<file path="config.mk">
export PLATFORM = ihp-sg13g2
export DESIGN_NAME = regfile_dump_reader_flat
export DESIGN_NICKNAME = d
export VERILOG_FILES = /design/src/rtl/regfile_dump_reader_if.sv /design/src/rtl/regfile_dump_reader.sv /design/src/flat_wrapper.sv
export SDC_FILE = /design/constraint.sdc
export NUM_CORES = 1
export LEC_CHECK = 0
export BUFFER_PORTS_ARGS = -buffer_cell sg13g2_buf_4
export CAP_MARGIN = 15
export CORE_ASPECT_RATIO = 0.7
export CORE_MARGIN = 25
export CORE_UTILIZATION = 41
export DETAILED_ROUTE_END_ITERATION = 8
export PLACE_DENSITY = 0.71
export SYNTH_ARGS = -nofsm -noshare
export SYNTH_HDL_FRONTEND = slang
export SYNTH_SLANG_ARGS = --single-unit
</file>
<file path="constraint.sdc">
create_clock -name CLK -period 1.3 [get_ports CLK]
set_clock_uncertainty 0.15 [all_clocks]
set_input_delay 0.13 -clock CLK [delete_from_list [all_inputs] [get_ports CLK]]
set_output_delay 0.13 -clock CLK [all_outputs]
set_load 0.02 [all_outputs]
</file>
<file path="src/rtl/regfile_dump_reader_if.sv">
// ---------------------------------------------------------------------------
// regfile_dump_reader_if
// Streaming handshake bundle carrying register-dump words from the dump
// reader (master) to its consumer (slave).
//   dump_valid : word on dump_data/dump_index is valid (master -> slave)
//   dump_ready : consumer accepts the word on valid && ready at posedge
//   dump_data  : captured register value
//   dump_index : register number of dump_data
// ---------------------------------------------------------------------------
interface regfile_dump_reader_if #(
  parameter int unsigned ADDR_W = 5,
  parameter int unsigned DATA_W = 32
);

  logic              dump_valid;
  logic              dump_ready;
  logic [DATA_W-1:0] dump_data;
  logic [ADDR_W-1:0] dump_index;

  modport master (
    output dump_valid,
    output dump_data,
    output dump_index,
    input  dump_ready
  );

  modport slave (
    input  dump_valid,
    input  dump_data,
    input  dump_index,
    output dump_ready
  );

endinterface

</file>
<file path="src/rtl/regfile_dump_reader.sv">
// ---------------------------------------------------------------------------
// regfile_dump_reader
// Debug readback engine: walks the register file x0..x(NUM_REGS-1) through a
// spare combinational read port and streams each value out over a
// valid/ready handshake. One word every two cycles when the consumer never
// stalls; the dump is not an atomic snapshot (each register is sampled at
// the end of its own READ cycle).
//
// Ports:
//   CLK        : clock, all state updates on posedge
//   rst        : synchronous active-high reset
//   start      : one-cycle dump request, ignored while busy
//   busy       : dump in progress (cycle after start accepted .. FIN)
//   done       : one-cycle pulse after the last word is accepted
//   rf_addr    : read address to the register file read port
//   rf_data    : combinational read data for rf_addr
//   dump       : master side of the dump stream (valid/ready/data/index)
//   dump_csum  : running rotate-XOR checksum of accepted words
//                (present only when REGDUMP_CHECKSUM_EN is defined)
//
// Optional feature macro: REGDUMP_CHECKSUM_EN
// ---------------------------------------------------------------------------
module regfile_dump_reader #(
  parameter int unsigned NUM_REGS = 32,
  parameter int unsigned ADDR_W   = 5,
  parameter int unsigned DATA_W   = 32
) (
  input  logic                  CLK,
  input  logic                  rst,
  input  logic                  start,
  output logic                  busy,
  output logic                  done,
  output logic [ADDR_W-1:0]     rf_addr,
  input  logic [DATA_W-1:0]     rf_data,
  regfile_dump_reader_if.master dump
`ifdef REGDUMP_CHECKSUM_EN
  ,
  output logic [DATA_W-1:0]     dump_csum
`endif
);

  localparam logic [ADDR_W-1:0] LAST_IDX = ADDR_W'(NUM_REGS - 1);

  typedef enum logic [1:0] {
    IDLE = 2'd0,
    READ = 2'd1,
    SEND = 2'd2,
    FIN  = 2'd3
  } state_e;

  state_e            state_q,   state_d;
  logic [ADDR_W-1:0] index_q,   index_d;
  logic [ADDR_W-1:0] rf_addr_q, rf_addr_d;
  logic [DATA_W-1:0] data_q,    data_d;
  logic [ADDR_W-1:0] didx_q,    didx_d;
  logic              valid_q,   valid_d;
  logic              busy_q,    busy_d;
  logic              done_q,    done_d;
`ifdef REGDUMP_CHECKSUM_EN
  logic [DATA_W-1:0] csum_q,    csum_d;
`endif

  // State and output registers
  always_ff @(posedge CLK) begin
    if (rst) begin
      state_q   <= IDLE;
      index_q   <= '0;
      rf_addr_q <= '0;
      data_q    <= '0;
      didx_q    <= '0;
      valid_q   <= 1'b0;
      busy_q    <= 1'b0;
      done_q    <= 1'b0;
`ifdef REGDUMP_CHECKSUM_EN
      csum_q    <= '0;
`endif
    end else begin
      state_q   <= state_d;
      index_q   <= index_d;
      rf_addr_q <= rf_addr_d;
      data_q    <= data_d;
      didx_q    <= didx_d;
      valid_q   <= valid_d;
      busy_q    <= busy_d;
      done_q    <= done_d;
`ifdef REGDUMP_CHECKSUM_EN
      csum_q    <= csum_d;
`endif
    end
  end

  // Next-state and output logic
  always_comb begin
    state_d   = state_q;
    index_d   = index_q;
    rf_addr_d = '0;
    data_d    = data_q;
    didx_d    = didx_q;
    valid_d   = valid_q;
    busy_d    = busy_q;
    done_d    = 1'b0;
`ifdef REGDUMP_CHECKSUM_EN
    csum_d    = csum_q;
`endif

    unique case (state_q)
      IDLE: begin
        if (start) begin
          index_d = '0;
          busy_d  = 1'b1;
          state_d = READ;
`ifdef REGDUMP_CHECKSUM_EN
          csum_d  = '0;
`endif
        end
      end

      // rf_addr already holds index_q, so rf_data is the value to capture
      READ: begin
        data_d  = rf_data;
        didx_d  = index_q;
        valid_d = 1'b1;
        state_d = SEND;
      end

      SEND: begin
        if (dump.dump_ready) begin
          valid_d = 1'b0;
`ifdef REGDUMP_CHECKSUM_EN
          csum_d  = {csum_q[DATA_W-2:0], csum_q[DATA_W-1]} ^ data_q;
`endif
          if (index_q == LAST_IDX) begin
            done_d  = 1'b1;
            state_d = FIN;
          end else begin
            index_d   = index_q + ADDR_W'(1);
            rf_addr_d = index_q + ADDR_W'(1);
            state_d   = READ;
          end
        end
      end

      // done is high for this single cycle; busy drops on the next
      FIN: begin
        busy_d  = 1'b0;
        state_d = IDLE;
      end

      default: begin
        state_d = IDLE;
      end
    endcase
  end

  assign busy            = busy_q;
  assign done            = done_q;
  assign rf_addr         = rf_addr_q;
  assign dump.dump_valid = valid_q;
  assign dump.dump_data  = data_q;
  assign dump.dump_index = didx_q;
`ifdef REGDUMP_CHECKSUM_EN
  assign dump_csum       = csum_q;
`endif

endmodule

</file>
<file path="src/flat_wrapper.sv">
// flat-port wrapper written by rule: the top's interface ports become plain ports
module regfile_dump_reader_flat 
#(
  parameter int unsigned NUM_REGS = 32,
  parameter int unsigned ADDR_W   = 5,
  parameter int unsigned DATA_W   = 32
)
  (CLK, rst, start, busy, done, rf_addr, rf_data, dump_dump_valid, dump_dump_data, dump_dump_index, dump_dump_ready);
  regfile_dump_reader_if #(.ADDR_W(ADDR_W), .DATA_W(DATA_W)) dump_i ();
  input  logic CLK;
  input  logic rst;
  input  logic start;
  output logic busy;
  output logic done;
  output logic [ADDR_W-1:0] rf_addr;
  input  logic [DATA_W-1:0] rf_data;
  output wire logic [$bits(dump_i.dump_valid)-1:0] dump_dump_valid;
  output wire logic [$bits(dump_i.dump_data)-1:0] dump_dump_data;
  output wire logic [$bits(dump_i.dump_index)-1:0] dump_dump_index;
  input wire logic [$bits(dump_i.dump_ready)-1:0] dump_dump_ready;
  assign dump_dump_valid = dump_i.dump_valid;
  assign dump_dump_data = dump_i.dump_data;
  assign dump_dump_index = dump_i.dump_index;
  assign dump_i.dump_ready = dump_dump_ready;
  regfile_dump_reader #(.NUM_REGS(NUM_REGS), .ADDR_W(ADDR_W), .DATA_W(DATA_W)) u_core (.CLK(CLK), .rst(rst), .start(start), .busy(busy), .done(done), .rf_addr(rf_addr), .rf_data(rf_data), .dump(dump_i));
endmodule
</file>
Word-level counts from Yosys, hierarchy flattened --
Cells that the tools add are included.
Operators by class: reductions and logical operators 10, add/subtract/negate cells 1, bitwise gates (word level) 2, eq/ne operators 7, mux-type cells 13
Operators with widths (number):
- 5-bit 2-to-1 mux | 3
- 5-bit case mux with 2 select lines | 1
- 2-bit case mux with 4 select lines | 1
- 2-bit 2-to-1 mux | 3
- 2-bit inequality test (second input constant) | 3
- 2-bit AND reduction | 3
- 2-bit nonzero test | 3
- 5-bit by 1-bit adder with 5-bit output (second input constant) | 1
- 5-bit equality test (second input constant) | 1
- 2-bit equality test (second input constant) | 2
- 1-bit case mux with 2 select lines | 2
- 4-bit AND reduction | 1
- 4-bit OR reduction | 1
- 1-bit 2-to-1 mux | 3
- 3-bit OR reduction | 1
- 2-bit by 1-bit equality test with 1-bit output (second input constant) | 1
- 2-bit zero test | 1
- 1-bit NOT | 2
Storage, ports and cells: logic and storage cells 41, register bits 52

Logic depth before layout (Yosys ltp) --
Gate-level depths: netlist of run 1.
depth after elaboration 4, gate-level depth with buffers 6

Least setup slack after synthesis of run 1 --
No wires, ideal clock.
path type register to register, from reg u_core.state_q[1], to reg u_core.index_q[3], cell stages (with the launch flop) 6, setup slack 0.275 ns, setup time 0.128 ns, data arrival time 0.746 ns, data required time 1.022 ns, path through dfrbpq_1 -> nand3b_1 -> or2_1 -> buf_4 -> a21o_1 -> o21ai_1
Between the ends: cells in the longest elaborated chain, start to end 3, elaborated cells between the ends (all ways) 8
RTL lines:
- start: declaration | line regfile_dump_reader.sv:51 | state_e state_q, state_d;
- start signal: assignment | line regfile_dump_reader.sv:78 | state_q <= state_d;
- 2-bit equality test / 2-bit zero test (equally long branches) | line regfile_dump_reader.sv:106 | unique case (state_q)
- 2-bit inequality test (no source line) / 2-bit nonzero test (equally long branches)
- 4-bit AND reduction (no source line)
- end signal: assignment | line regfile_dump_reader.sv:79 | index_q <= index_d;
- end: declaration | line regfile_dump_reader.sv:52 | logic [ADDR_W-1:0] index_q, index_d;
Several ways; a longest one is shown, not always the timed one. A chain may end at the register's enable or synchronous reset.

Worst setup path after layout of run 1 --
from reg u_core.state_q[0], to reg u_core.data_q[25], in the netlist u_core.dump.dump_data[25]
Between the ends: cells in the longest elaborated chain, start to end 1
RTL lines:
- 2-bit by 1-bit equality test with 1-bit output | line regfile_dump_reader.sv:106
- end signal: assignment | line regfile_dump_reader.sv:81 | data_q <= data_d;
- end: declaration | line regfile_dump_reader.sv:54 | logic [DATA_W-1:0] data_q, data_d;
No other way between the ends.

==> impl_metrics.csv, run 1 <==
group,metric,value,unit
clock_tree,cts_resized,0,
routing,viasPerCell,4.895,
routing,highest_layer,"Metal4",
sta,slew_headroom,0.8976,
pwr,vdd_drop_max,8.288,mV
sta,tightest_slew,0.2569,ns
floorplanning,row_count,21,
routing,drtIter0Drc,131,
cells_and_area,most-common-layout-cells,"89 x buf_4, 82 x nand2_1, 52 x dfrbpq_1, 52 x tiehi, 45 x a21oi_1",
worst_setup_path,cp-endpoint,"u_core.dump.dump_data[25]",
sta,rsz0062_at_grt,"false",
grt,grt_max_degree,9,
routing,dr.pass1.iters,4,
pwr,power_density,505.5,nW/um2
cells_and_area,layout_commonest_cell,"buf_4",
worst_hold_path,hold_path_class,"input pin to register",
clock_tree,numCtsBuffers,9,
worst_setup_path,path_delay_family,"buffers and inverters",
worst_setup_path,cp_data_required_time,1.26,ns
placement,portBuffers,80,
clock_tree,root_buffer,"buf_4",
worst_setup_path,r2r_cells,6,
routing,wl_metal4,118,um
clock_tree,cts.path.max_buffers,2,
grt,grt_first_pass_wirelength,15130,um
sta,drv_slew,0,
clock_tree,htreeDepth,3,
clock_tree,clkLatencyLatePin,0.24,ns
cells_and_area,drive_above_1_share,0.2201,
worst_setup_path,cp-end-kind,"register",
floorplanning,fp.coreArea,9488,um2
sta,min_period,1.172,ns
clock_tree,cts_tree,"built",
sta,finalSetupTns,0,ns
worst_setup_path,criticalPathCategory,"register to register",
grt,grt_use_total,0.06023,
clock_tree,cts_setup_buffers,0,
sta,period_share,0.9014,
yosys,ys_seq_area_frac,0.6152,
floorplanning,taps,0,
worst_setup_path,worstPathMaxFanout,7,
worst_setup_path,crit_chain,"inv_1, nor2_1, buf_1, buf_1, nand2_1, a21oi_1",
grt,gr-total-overflow,0,
cells_and_area,antennaDiodeCount,0,
pwr,p_leak,236.8,nW
yosys,ys_types,26,
yosys,avgSynthCellArea,17.25,um2
floorplanning,die_height,134.1,um
worst_setup_path,critPathBufInv,3,
floorplanning,start_util,0.4364,
worst_setup_path,crit_start,"u_core.state_q[0]",
yosys,synth_cells,240,
cells_and_area,area_growth,54.91,%
worst_setup_path,r2r_slack,0.13,ns
grt,antenna_found_initial,0,
worst_setup_path,slowest_stage,"dfrbpq_1",
worst_setup_path,startpoint_type,"register",
worst_setup_path,r2r_end,"u_core.dump.dump_data[25]",
routing,vias,2090,
routing,drc,0,
yosys,ys_ff_latch,52,
sta,drv_fanout,0,
clock_tree,cts_sinks,52,
routing,wl_per_cell,23.17,um
cells_and_area,n_fill_cell,463,
routing,dr_wl_metal3,4529,um
sta,timing.fmax,0.8533,GHz
sta,finalHoldViolations,0,
job,cap_viol_max_count,0,
placement,dp_hpwl,7761,um
sta,setup_viol,0,
yosys,ys_warn_count,1,
clock_tree,hold_buffers,34,
floorplanning,die_area,22810,um2
cells_and_area,ff_latch_area,2547,um2
routing,final_antenna_net_count,0,
worst_setup_path,crit_cells,6,
floorplanning,ioPinCount,81,
cells_and_area,multi_input_area,1426,um2
worst_setup_path,cp_data_arrival_time,1.13,ns
floorplanning,die_x,170.1,um
worst_setup_path,cp_common_cell,"buf_1",
sta,hold_ws,0.04685,ns
worst_setup_path,critPathMaxStageDelay,0.24,ns
yosys,syn_area,4140,um2
routing,routed_wl,9893,um
routing,metal2Wirelength,5244,um
clock_tree,worst_setup_hold_path_clk_slew,0.05,ns
grt,grt_pass1_vias,2251,
cells_and_area,nets,461,
placement,gp_congestion,0.5416,
worst_setup_path,r2r_start,"u_core.state_q[0]",
run_status,run_status,"finished, final reports clean",
==> sequential cells by signal, indices dropped and copies added, names as in the netlist <==
register and count:
u_core.busy 1, u_core.done 1, u_core.dump.dump_data 32, u_core.dump.dump_index 5, u_core.dump.dump_valid 1, u_core.index_q 5, u_core.rf_addr 5, u_core.state_q 2
==> how the worst min path moves through the flow <==
stage | startpoint | slack, ns | cells past startpoint | to
final | start | 0.05 | 4 | u_core.busy
after global routing | start | 0.05 | 4 | u_core.index_q[0]
after global placement | rst | 0.14 | 2 | u_core.index_q[4]
after detailed placement | rst | 0.14 | 2 | u_core.index_q[4]
after CTS | start | 0.03 | 4 | u_core.index_q[0]
after floorplan | rf_data[0] | 0.09 | 2 | u_core.dump.dump_data[0]
==> tightest hold or removal path, stage by stage <==
cell and delay [ns]:
buf_4 0.06, nand2b_1 0.05, nand2b_1 0.10, a21oi_1 0.06
==> per-stage QoR <==
step	setup WS, ns	std cells	instance area (um2)	total power [W]	utilization
after floorplan	0.2752	291	4511	0.002425	-
after global placement	0.1896	380	5706	0.002589	0.6015
after detailed placement	0.1461	380	5706	0.002597	0.6015
after CTS	0.1248	427	6414	0.003262	0.6760
after global routing	0.001952	427	6414	0.003365	0.6760
final	0.1281	427	6414	0.003242	0.6760
==> Yosys cell counts (all sizes together) <==
cell / count / area, um2
a21o: 3 / 38.10
a21oi: 45 / 408.2
and3: 1 / 12.70
and4: 1 / 14.52
buf: 15 / 143.3
dfrbpq: 52 / 2547
inv: 3 / 16.33
nand2: 82 / 595.1
nand2b: 3 / 27.22
nand3: 3 / 27.22
nand3b: 1 / 12.70
nand4: 1 / 10.89
nor2: 11 / 79.83
nor2b: 3 / 27.22
nor3: 1 / 9.072
nor4: 1 / 10.89
o21ai: 5 / 45.36
or2: 2 / 19.96
or3: 2 / 29.03
tiehi: 1 / 7.258
xnor2: 2 / 29.03
xor2: 2 / 29.03
==> cells by family (layout without fill, tap and decap cells) <==
logic type | after synthesis | in the layout | synth area share
flip-flops | 52 | 52 | 0.6152
AND/OR/NAND/NOR | 112 | 112 | 0.2117
XOR/XNOR | 4 | 4 | 0.01402
buffers and inverters | 18 | 154 | 0.03856
AO/OA/AOI/OAI | 53 | 53 | 0.1188
other | 1 | 52 | 0.001753
==> area by class of cell <==
class,count,area share
clock buffers,9,0.02037
multi-input cells,169,0.2223
inverters,3,0.002546
repair buffers,138,0.2953
tie cells,52,0.05884
clock inverters,4,0.003395
flip-flops and latches,52,0.3972
==> layer usage <==
| layer | global-route usage | vias up |
|---|---|---|
| Metal5 | 0 | - |
| Metal2 | 0.1449 | 921 |
| Metal1 | - | 1148 |
| Metal4 | 0 | 0 |
| Metal3 | 0.1009 | 21 |
==> report_power, final <==
group	total, W	switching, W	internal [W]
Clock	0.000611	0.000347	0.000265
Combinational	0.000374	0.000175	0.000199
Sequential	0.00226	0.0000242	0.00223
Total	0.00324	0.000546	0.00270
(Power assumes the default switching activity.)
==> inputs of run 2 (changes only) <==
- REMOVE_ABC_BUFFERS: default -> 1
==> impl_metrics.csv, run 2 (same netlist as run 1, synthesis figures left out) <==
group,metric,value,unit
run_status,run_status,"finished, final reports clean",
worst_setup_path,cp-end-kind,"register",
clock_tree,cts_sinks,52,
grt,grt_max_degree,9,
sta,finalHoldViolations,0,
pwr,p_clk_frac,0.187,
clock_tree,numCtsBuffers,9,
sta,tightest_slew,0.2088,ns
floorplanning,die_area,22810,um2
floorplanning,row_count,21,
grt,gr-total-overflow,0,
cells_and_area,largest_register_ffs,32,
floorplanning,die_height,134.1,um
clock_tree,cts_setup_buffers,0,
routing,dr_wl_metal3,4643,um
worst_setup_path,cp-endpoint,"u_core.index_q[3]",
grt,grt_use_metal2,0.1334,
cells_and_area,area_growth,55.65,%
sta,drv_fanout,0,
worst_setup_path,cp_data_required_time,1.25,ns
cells_and_area,n_fill_cell,434,
floorplanning,die_x,170.1,um
worst_setup_path,slowest_stage,"dlygate4sd3_1",
pwr,finalPower,0.003237,W
sta,min_period,1.188,ns
grt,grt_pass1_vias,2245,
sta,hold_ws,0.04582,ns
routing,drtIter0Drc,88,
worst_setup_path,cp_data_arrival_time,1.14,ns
clock_tree,worst_setup_hold_path_clk_slew,0.05,ns
placement,portBuffers,80,
cells_and_area,antennaDiodeCount,0,
pwr,vdd_drop_max,8.616,mV
sta,rsz0062_at_grt,"false",
sta,timing.fmax,0.8415,GHz
cells_and_area,layout_commonest_cell,"buf_4",
routing,final_antenna_net_count,0,
sta,setup_viol,0,
clock_tree,clkLatencyLatePin,0.23,ns
worst_setup_path,r2r_cells,5,
floorplanning,taps,0,
clock_tree,htreeDepth,3,
grt,use_metal3,0.1035,
worst_hold_path,hold_path_class,"input pin to register",
sta,drv_slew,0,
pwr,swShare,0.1659,
worst_setup_path,startpoint_type,"input pin",
floorplanning,fp.coreArea,9488,um2
cells_and_area,multi_input_area,1426,um2
routing,dr.pass1.iters,4,
pwr,power_switching,0.0005371,W
cells_and_area,nets,465,
job,cap_viol_max_count,0,
sta,period_share,0.9141,
grt,grt.busiest_layer,"Metal2",
grt,grt_use_total,0.05844,
pwr,pwr-share-seq,0.698,
cells_and_area,most-common-layout-cells,"89 x buf_4, 82 x nand2_1, 52 x dfrbpq_1, 52 x tiehi, 45 x a21oi_1",
routing,wl_per_cell,22.43,um
grt,grt_first_pass_wirelength,14870,um
floorplanning,ioPinCount,81,
pwr,intPower,0.002699,W
grt,metal4_usage,0,
routing,vias,2063,
routing,viasPerCell,4.787,
worst_setup_path,r2r_start,"u_core.state_q[1]",
pwr,p_leak,242.0,nW
worst_setup_path,criticalPathCategory,"input pin to register",
cells_and_area,ff_latch_area,2547,um2
pwr,power_frac_comb,0.116,
placement,gp_congestion,0.5476,
routing,drc,0,
worst_setup_path,crit_chain,"dlygate4sd3_1, buf_4, nand3b_1, or2_1, a21o_1, o21ai_1",
worst_setup_path,critPathMaxStageDelay,0.35,ns
sta,slew_headroom,0.9167,
clock_tree,root_buffer,"buf_4",
clock_tree,cts_tree,"built",
routing,metal2Wirelength,4986,um
clock_tree,cts.path.max_buffers,2,
worst_setup_path,crit_start,"dump_dump_ready",
worst_setup_path,worstPathMaxFanout,5,
floorplanning,start_util,0.4364,
cells_and_area,drive_above_1_share,0.2204,
pwr,power_density,502.2,nW/um2
worst_setup_path,r2r_slack,0.16,ns
routing,wl_metal4,37,um
grt,antenna_found_initial,0,
worst_setup_path,r2r_end,"u_core.dump.dump_data[20]",
placement,dp_hpwl,7586,um
routing,routed_wl,9668,um
run 2: cell count changes in the layout (fill, tap and decap cells not counted), sizes merged:
cell and delta:
buf +4
run 2: layer usage:
metal | up-vias | part of all wire
Metal1 | 1153 | -
Metal5 | - | 0
Metal4 | 0 | 0.0038
Metal3 | 14 | 0.48
Metal2 | 896 | 0.52
run 2: area by class of cell:
type | count | share of cell area
clock buffers | 9 | 0.02027
clock inverters | 4 | 0.003378
inverters | 3 | 0.002534
multi-input cells | 169 | 0.2213
flip-flops and latches | 52 | 0.3953
tie cells | 52 | 0.05856
repair buffers | 142 | 0.2987
run 2: worst max-delay path, delay by kind of cell:
family                 cells  cell delay, ns
buffers and inverters      2            0.45
AND/OR/NAND/NOR            2            0.37
AO/OA/AOI/OAI              2            0.19
run 2: per-stage QoR:
stage	setup TNS [ns]	setup WS (ns)	area (um2)	util	cells
floorplan	-8.504	-0.2201	4367	-	276
global placement	0	0.1516	5735	0.6045	384
detailed placement	0	0.1315	5735	0.6045	384
CTS	0	0.1089	6443	0.6791	431
global route	0	0.01964	6445	0.6793	431
finish	0	0.1117	6445	0.6793	431
run 2: how the worst min path moves through the flow:
stage               cells after the start                       from                        end  slack [ns]
floorplan                               1                        rst                u_core.busy        0.03
global placement                        2  u_core.dump.dump_data[29]  u_core.dump.dump_data[29]        0.14
detailed placement                      2  u_core.dump.dump_data[10]  u_core.dump.dump_data[10]        0.14
CTS                                     4                      start                u_core.busy        0.03
global route                            4                      start                u_core.busy        0.06
finish                                  4                      start                u_core.busy        0.05
run 2: power by group through the flow:
stage | combinational (W) | clock (W) | sequential, W
after floorplan | 0.0000889 | 0 | 0.00231
after global placement | 0.000304 | 0 | 0.00229
after detailed placement | 0.000306 | 0 | 0.00229
after CTS | 0.000372 | 0.000620 | 0.00226
after global routing | 0.000408 | 0.000682 | 0.00226
final | 0.000374 | 0.000605 | 0.00226
run 2: what timing repair did:
action                                  CTS  global route
resized for setup                         0             1
hold buffers                             34             0
hold endpoints to repair                 33             0
endpoints found under the setup margin    0             1
==> inputs of run 3 (changes only) <==
- CAP_MARGIN: 15 -> 30
- CTS_CLUSTER_SIZE: default -> 7
- HOLD_SLACK_MARGIN: default -> 0.05
==> impl_metrics.csv, run 3 (same netlist as run 1, synthesis figures left out) <==
group,metric,value,unit
sta,period_share,0.9098,
grt,grt_first_pass_wirelength,14870,um
clock_tree,numCtsBuffers,9,
floorplanning,die_height,134.1,um
sta,drv_fanout,0,
floorplanning,die_x,170.1,um
sta,tightest_slew,0.2043,ns
cells_and_area,drive_above_1_share,0.2199,
grt,gr-total-overflow,0,
floorplanning,taps,0,
run_status,run_status,"finished, final reports clean",
worst_setup_path,r2r_cells,5,
worst_setup_path,crit_chain,"dlygate4sd3_1, buf_4, nand3b_1, or2_1, a21o_1, o21ai_1",
placement,place_area,5735,um2
worst_setup_path,criticalPathCategory,"input pin to register",
floorplanning,fp.coreArea,9488,um2
pwr,p_leak,241.2,nW
sta,min_period,1.183,ns
pwr,power_density,501.1,nW/um2
clock_tree,cts_sinks,52,
cells_and_area,antennaDiodeCount,0,
routing,drtIter0Drc,117,
worst_setup_path,r2r_start,"u_core.state_q[1]",
pwr,vdd_drop_max,8.616,mV
grt,grt_pass1_vias,2253,
sta,rsz0062_at_grt,"false",
cells_and_area,finalInstanceArea,6461,um2
clock_tree,clkLatencyLatePin,0.23,ns
floorplanning,row_count,21,
routing,routed_wl,9655,um
cells_and_area,most-common-layout-cells,"89 x buf_4, 82 x nand2_1, 52 x dfrbpq_1, 52 x tiehi, 45 x a21oi_1",
sta,drv_slew,0,
clock_tree,cts_tree,"built",
clock_tree,htreeDepth,3,
floorplanning,ioPinCount,81,
placement,dp_hpwl,7586,um
sta,finalSetupTns,0,ns
clock_tree,worst_setup_hold_path_clk_slew,0.05,ns
worst_hold_path,holdPathStages,2,
cells_and_area,largest_register_ffs,32,
cells_and_area,area_growth,56.05,%
cells_and_area,layout_commonest_cell,"buf_4",
routing,dr.pass1.iters,5,
worst_setup_path,worstPathMaxFanout,5,
sta,setup_slack,0.1173,ns
sta,setup_viol,0,
routing,viasPerCell,4.771,
worst_setup_path,critPathMaxStageDelay,0.35,ns
grt,grt_use_total,0.05844,
worst_setup_path,startpoint_type,"input pin",
placement,dp_slack,0.1315,ns
worst_setup_path,cp-end-kind,"register",
sta,hold_ws,0.1505,ns
worst_setup_path,path_delay_family,"buffers and inverters",
worst_setup_path,critPathBufInv,2,
worst_setup_path,crit_cells,6,
sta,finalHoldViolations,0,
worst_setup_path,cp_data_required_time,1.25,ns
routing,final_antenna_net_count,0,
clock_tree,cts.path.max_buffers,2,
worst_setup_path,crit_start,"dump_dump_ready",
cells_and_area,n_fill_cell,433,
clock_tree,root_buffer,"buf_4",
worst_hold_path,hold_start,"u_core.dump.dump_data[10]",
clock_tree,cts_setup_buffers,0,
grt,grt_max_degree,9,
floorplanning,die_area,22810,um2
cells_and_area,nets,466,
worst_setup_path,slowest_stage,"dlygate4sd3_1",
worst_hold_path,hold_path_class,"register to register",
placement,portBuffers,80,
worst_setup_path,cp_data_arrival_time,1.13,ns
routing,drc,0,
routing,wl_per_cell,22.35,um
placement,gp_congestion,0.5476,
job,cap_viol_max_count,0,
routing,vias,2061,
cells_and_area,utilization,0.6810,
grt,antenna_found_initial,0,
sta,timing.fmax,0.8455,GHz
sta,slew_headroom,0.9185,
floorplanning,start_util,0.4364,
## run 3: changes by cell type in the layout (fill, tap and decap cells not counted), sizes merged
cell	previous run	this run
dlygate4sd3	34	35
## run 3: final cells by class
type	count	area, um2	area share
Timing Repair Buffer	143	1941	0.3005
Clock inverter	4	21.77	0.003370
Multi-Input combinational cell	169	1426	0.2207
Inverter	3	16.33	0.002527
Clock buffer	9	130.6	0.02022
Sequential cell	52	2547	0.3943
Tie cell	52	377.4	0.05841
## run 3: power breakdown
part / switching, W / internal (W) / total (W)
registers: 0.0000243 / 0.00223 / 0.00226
logic: 0.000173 / 0.000203 / 0.000376
clock network: 0.000340 / 0.000264 / 0.000604
total: 0.000537 / 0.00270 / 0.00324
## run 3: final timing paths
check | end | slack [ns]
max | u_core.index_q[3] | 0.12
min | u_core.dump.dump_data[10] | 0.15
max reg2reg | u_core.dump.dump_data[20] | 0.16
min reg2reg | u_core.dump.dump_data[10] | 0.15
## run 3: metal layers
metal / part of all wire / global-route usage / routed length, um
Metal2: 0.52 / 0.1336 / 4997
Metal3: 0.48 / 0.1033 / 4622
Metal4: 0.0037 / 0 / 36
Metal5: 0 / 0 / 0
## run 3: metrics by stage
step	std cells	total power (W)
floorplan	276	0.002403
global placement	384	0.002591
detailed placement	384	0.002595
CTS	432	0.003252
global route	432	0.003353
finish	432	0.003238
## run 3: timing repair
action,in CTS,in global routing
gates resized for setup,0,1
hold buffers,35,0
endpoints found under the hold margin,36,0
endpoints found under the setup margin,0,1
## run 3: worst min-delay path: cells and delay by family, from the launching register on
| family | cells | cell delay [ns] |
|---|---|---|
| DFF | 1 | 0.18 |
| AOI/OAI and AO/OA | 1 | 0.05 |
| and+or+nand+nor | 1 | 0.04 |
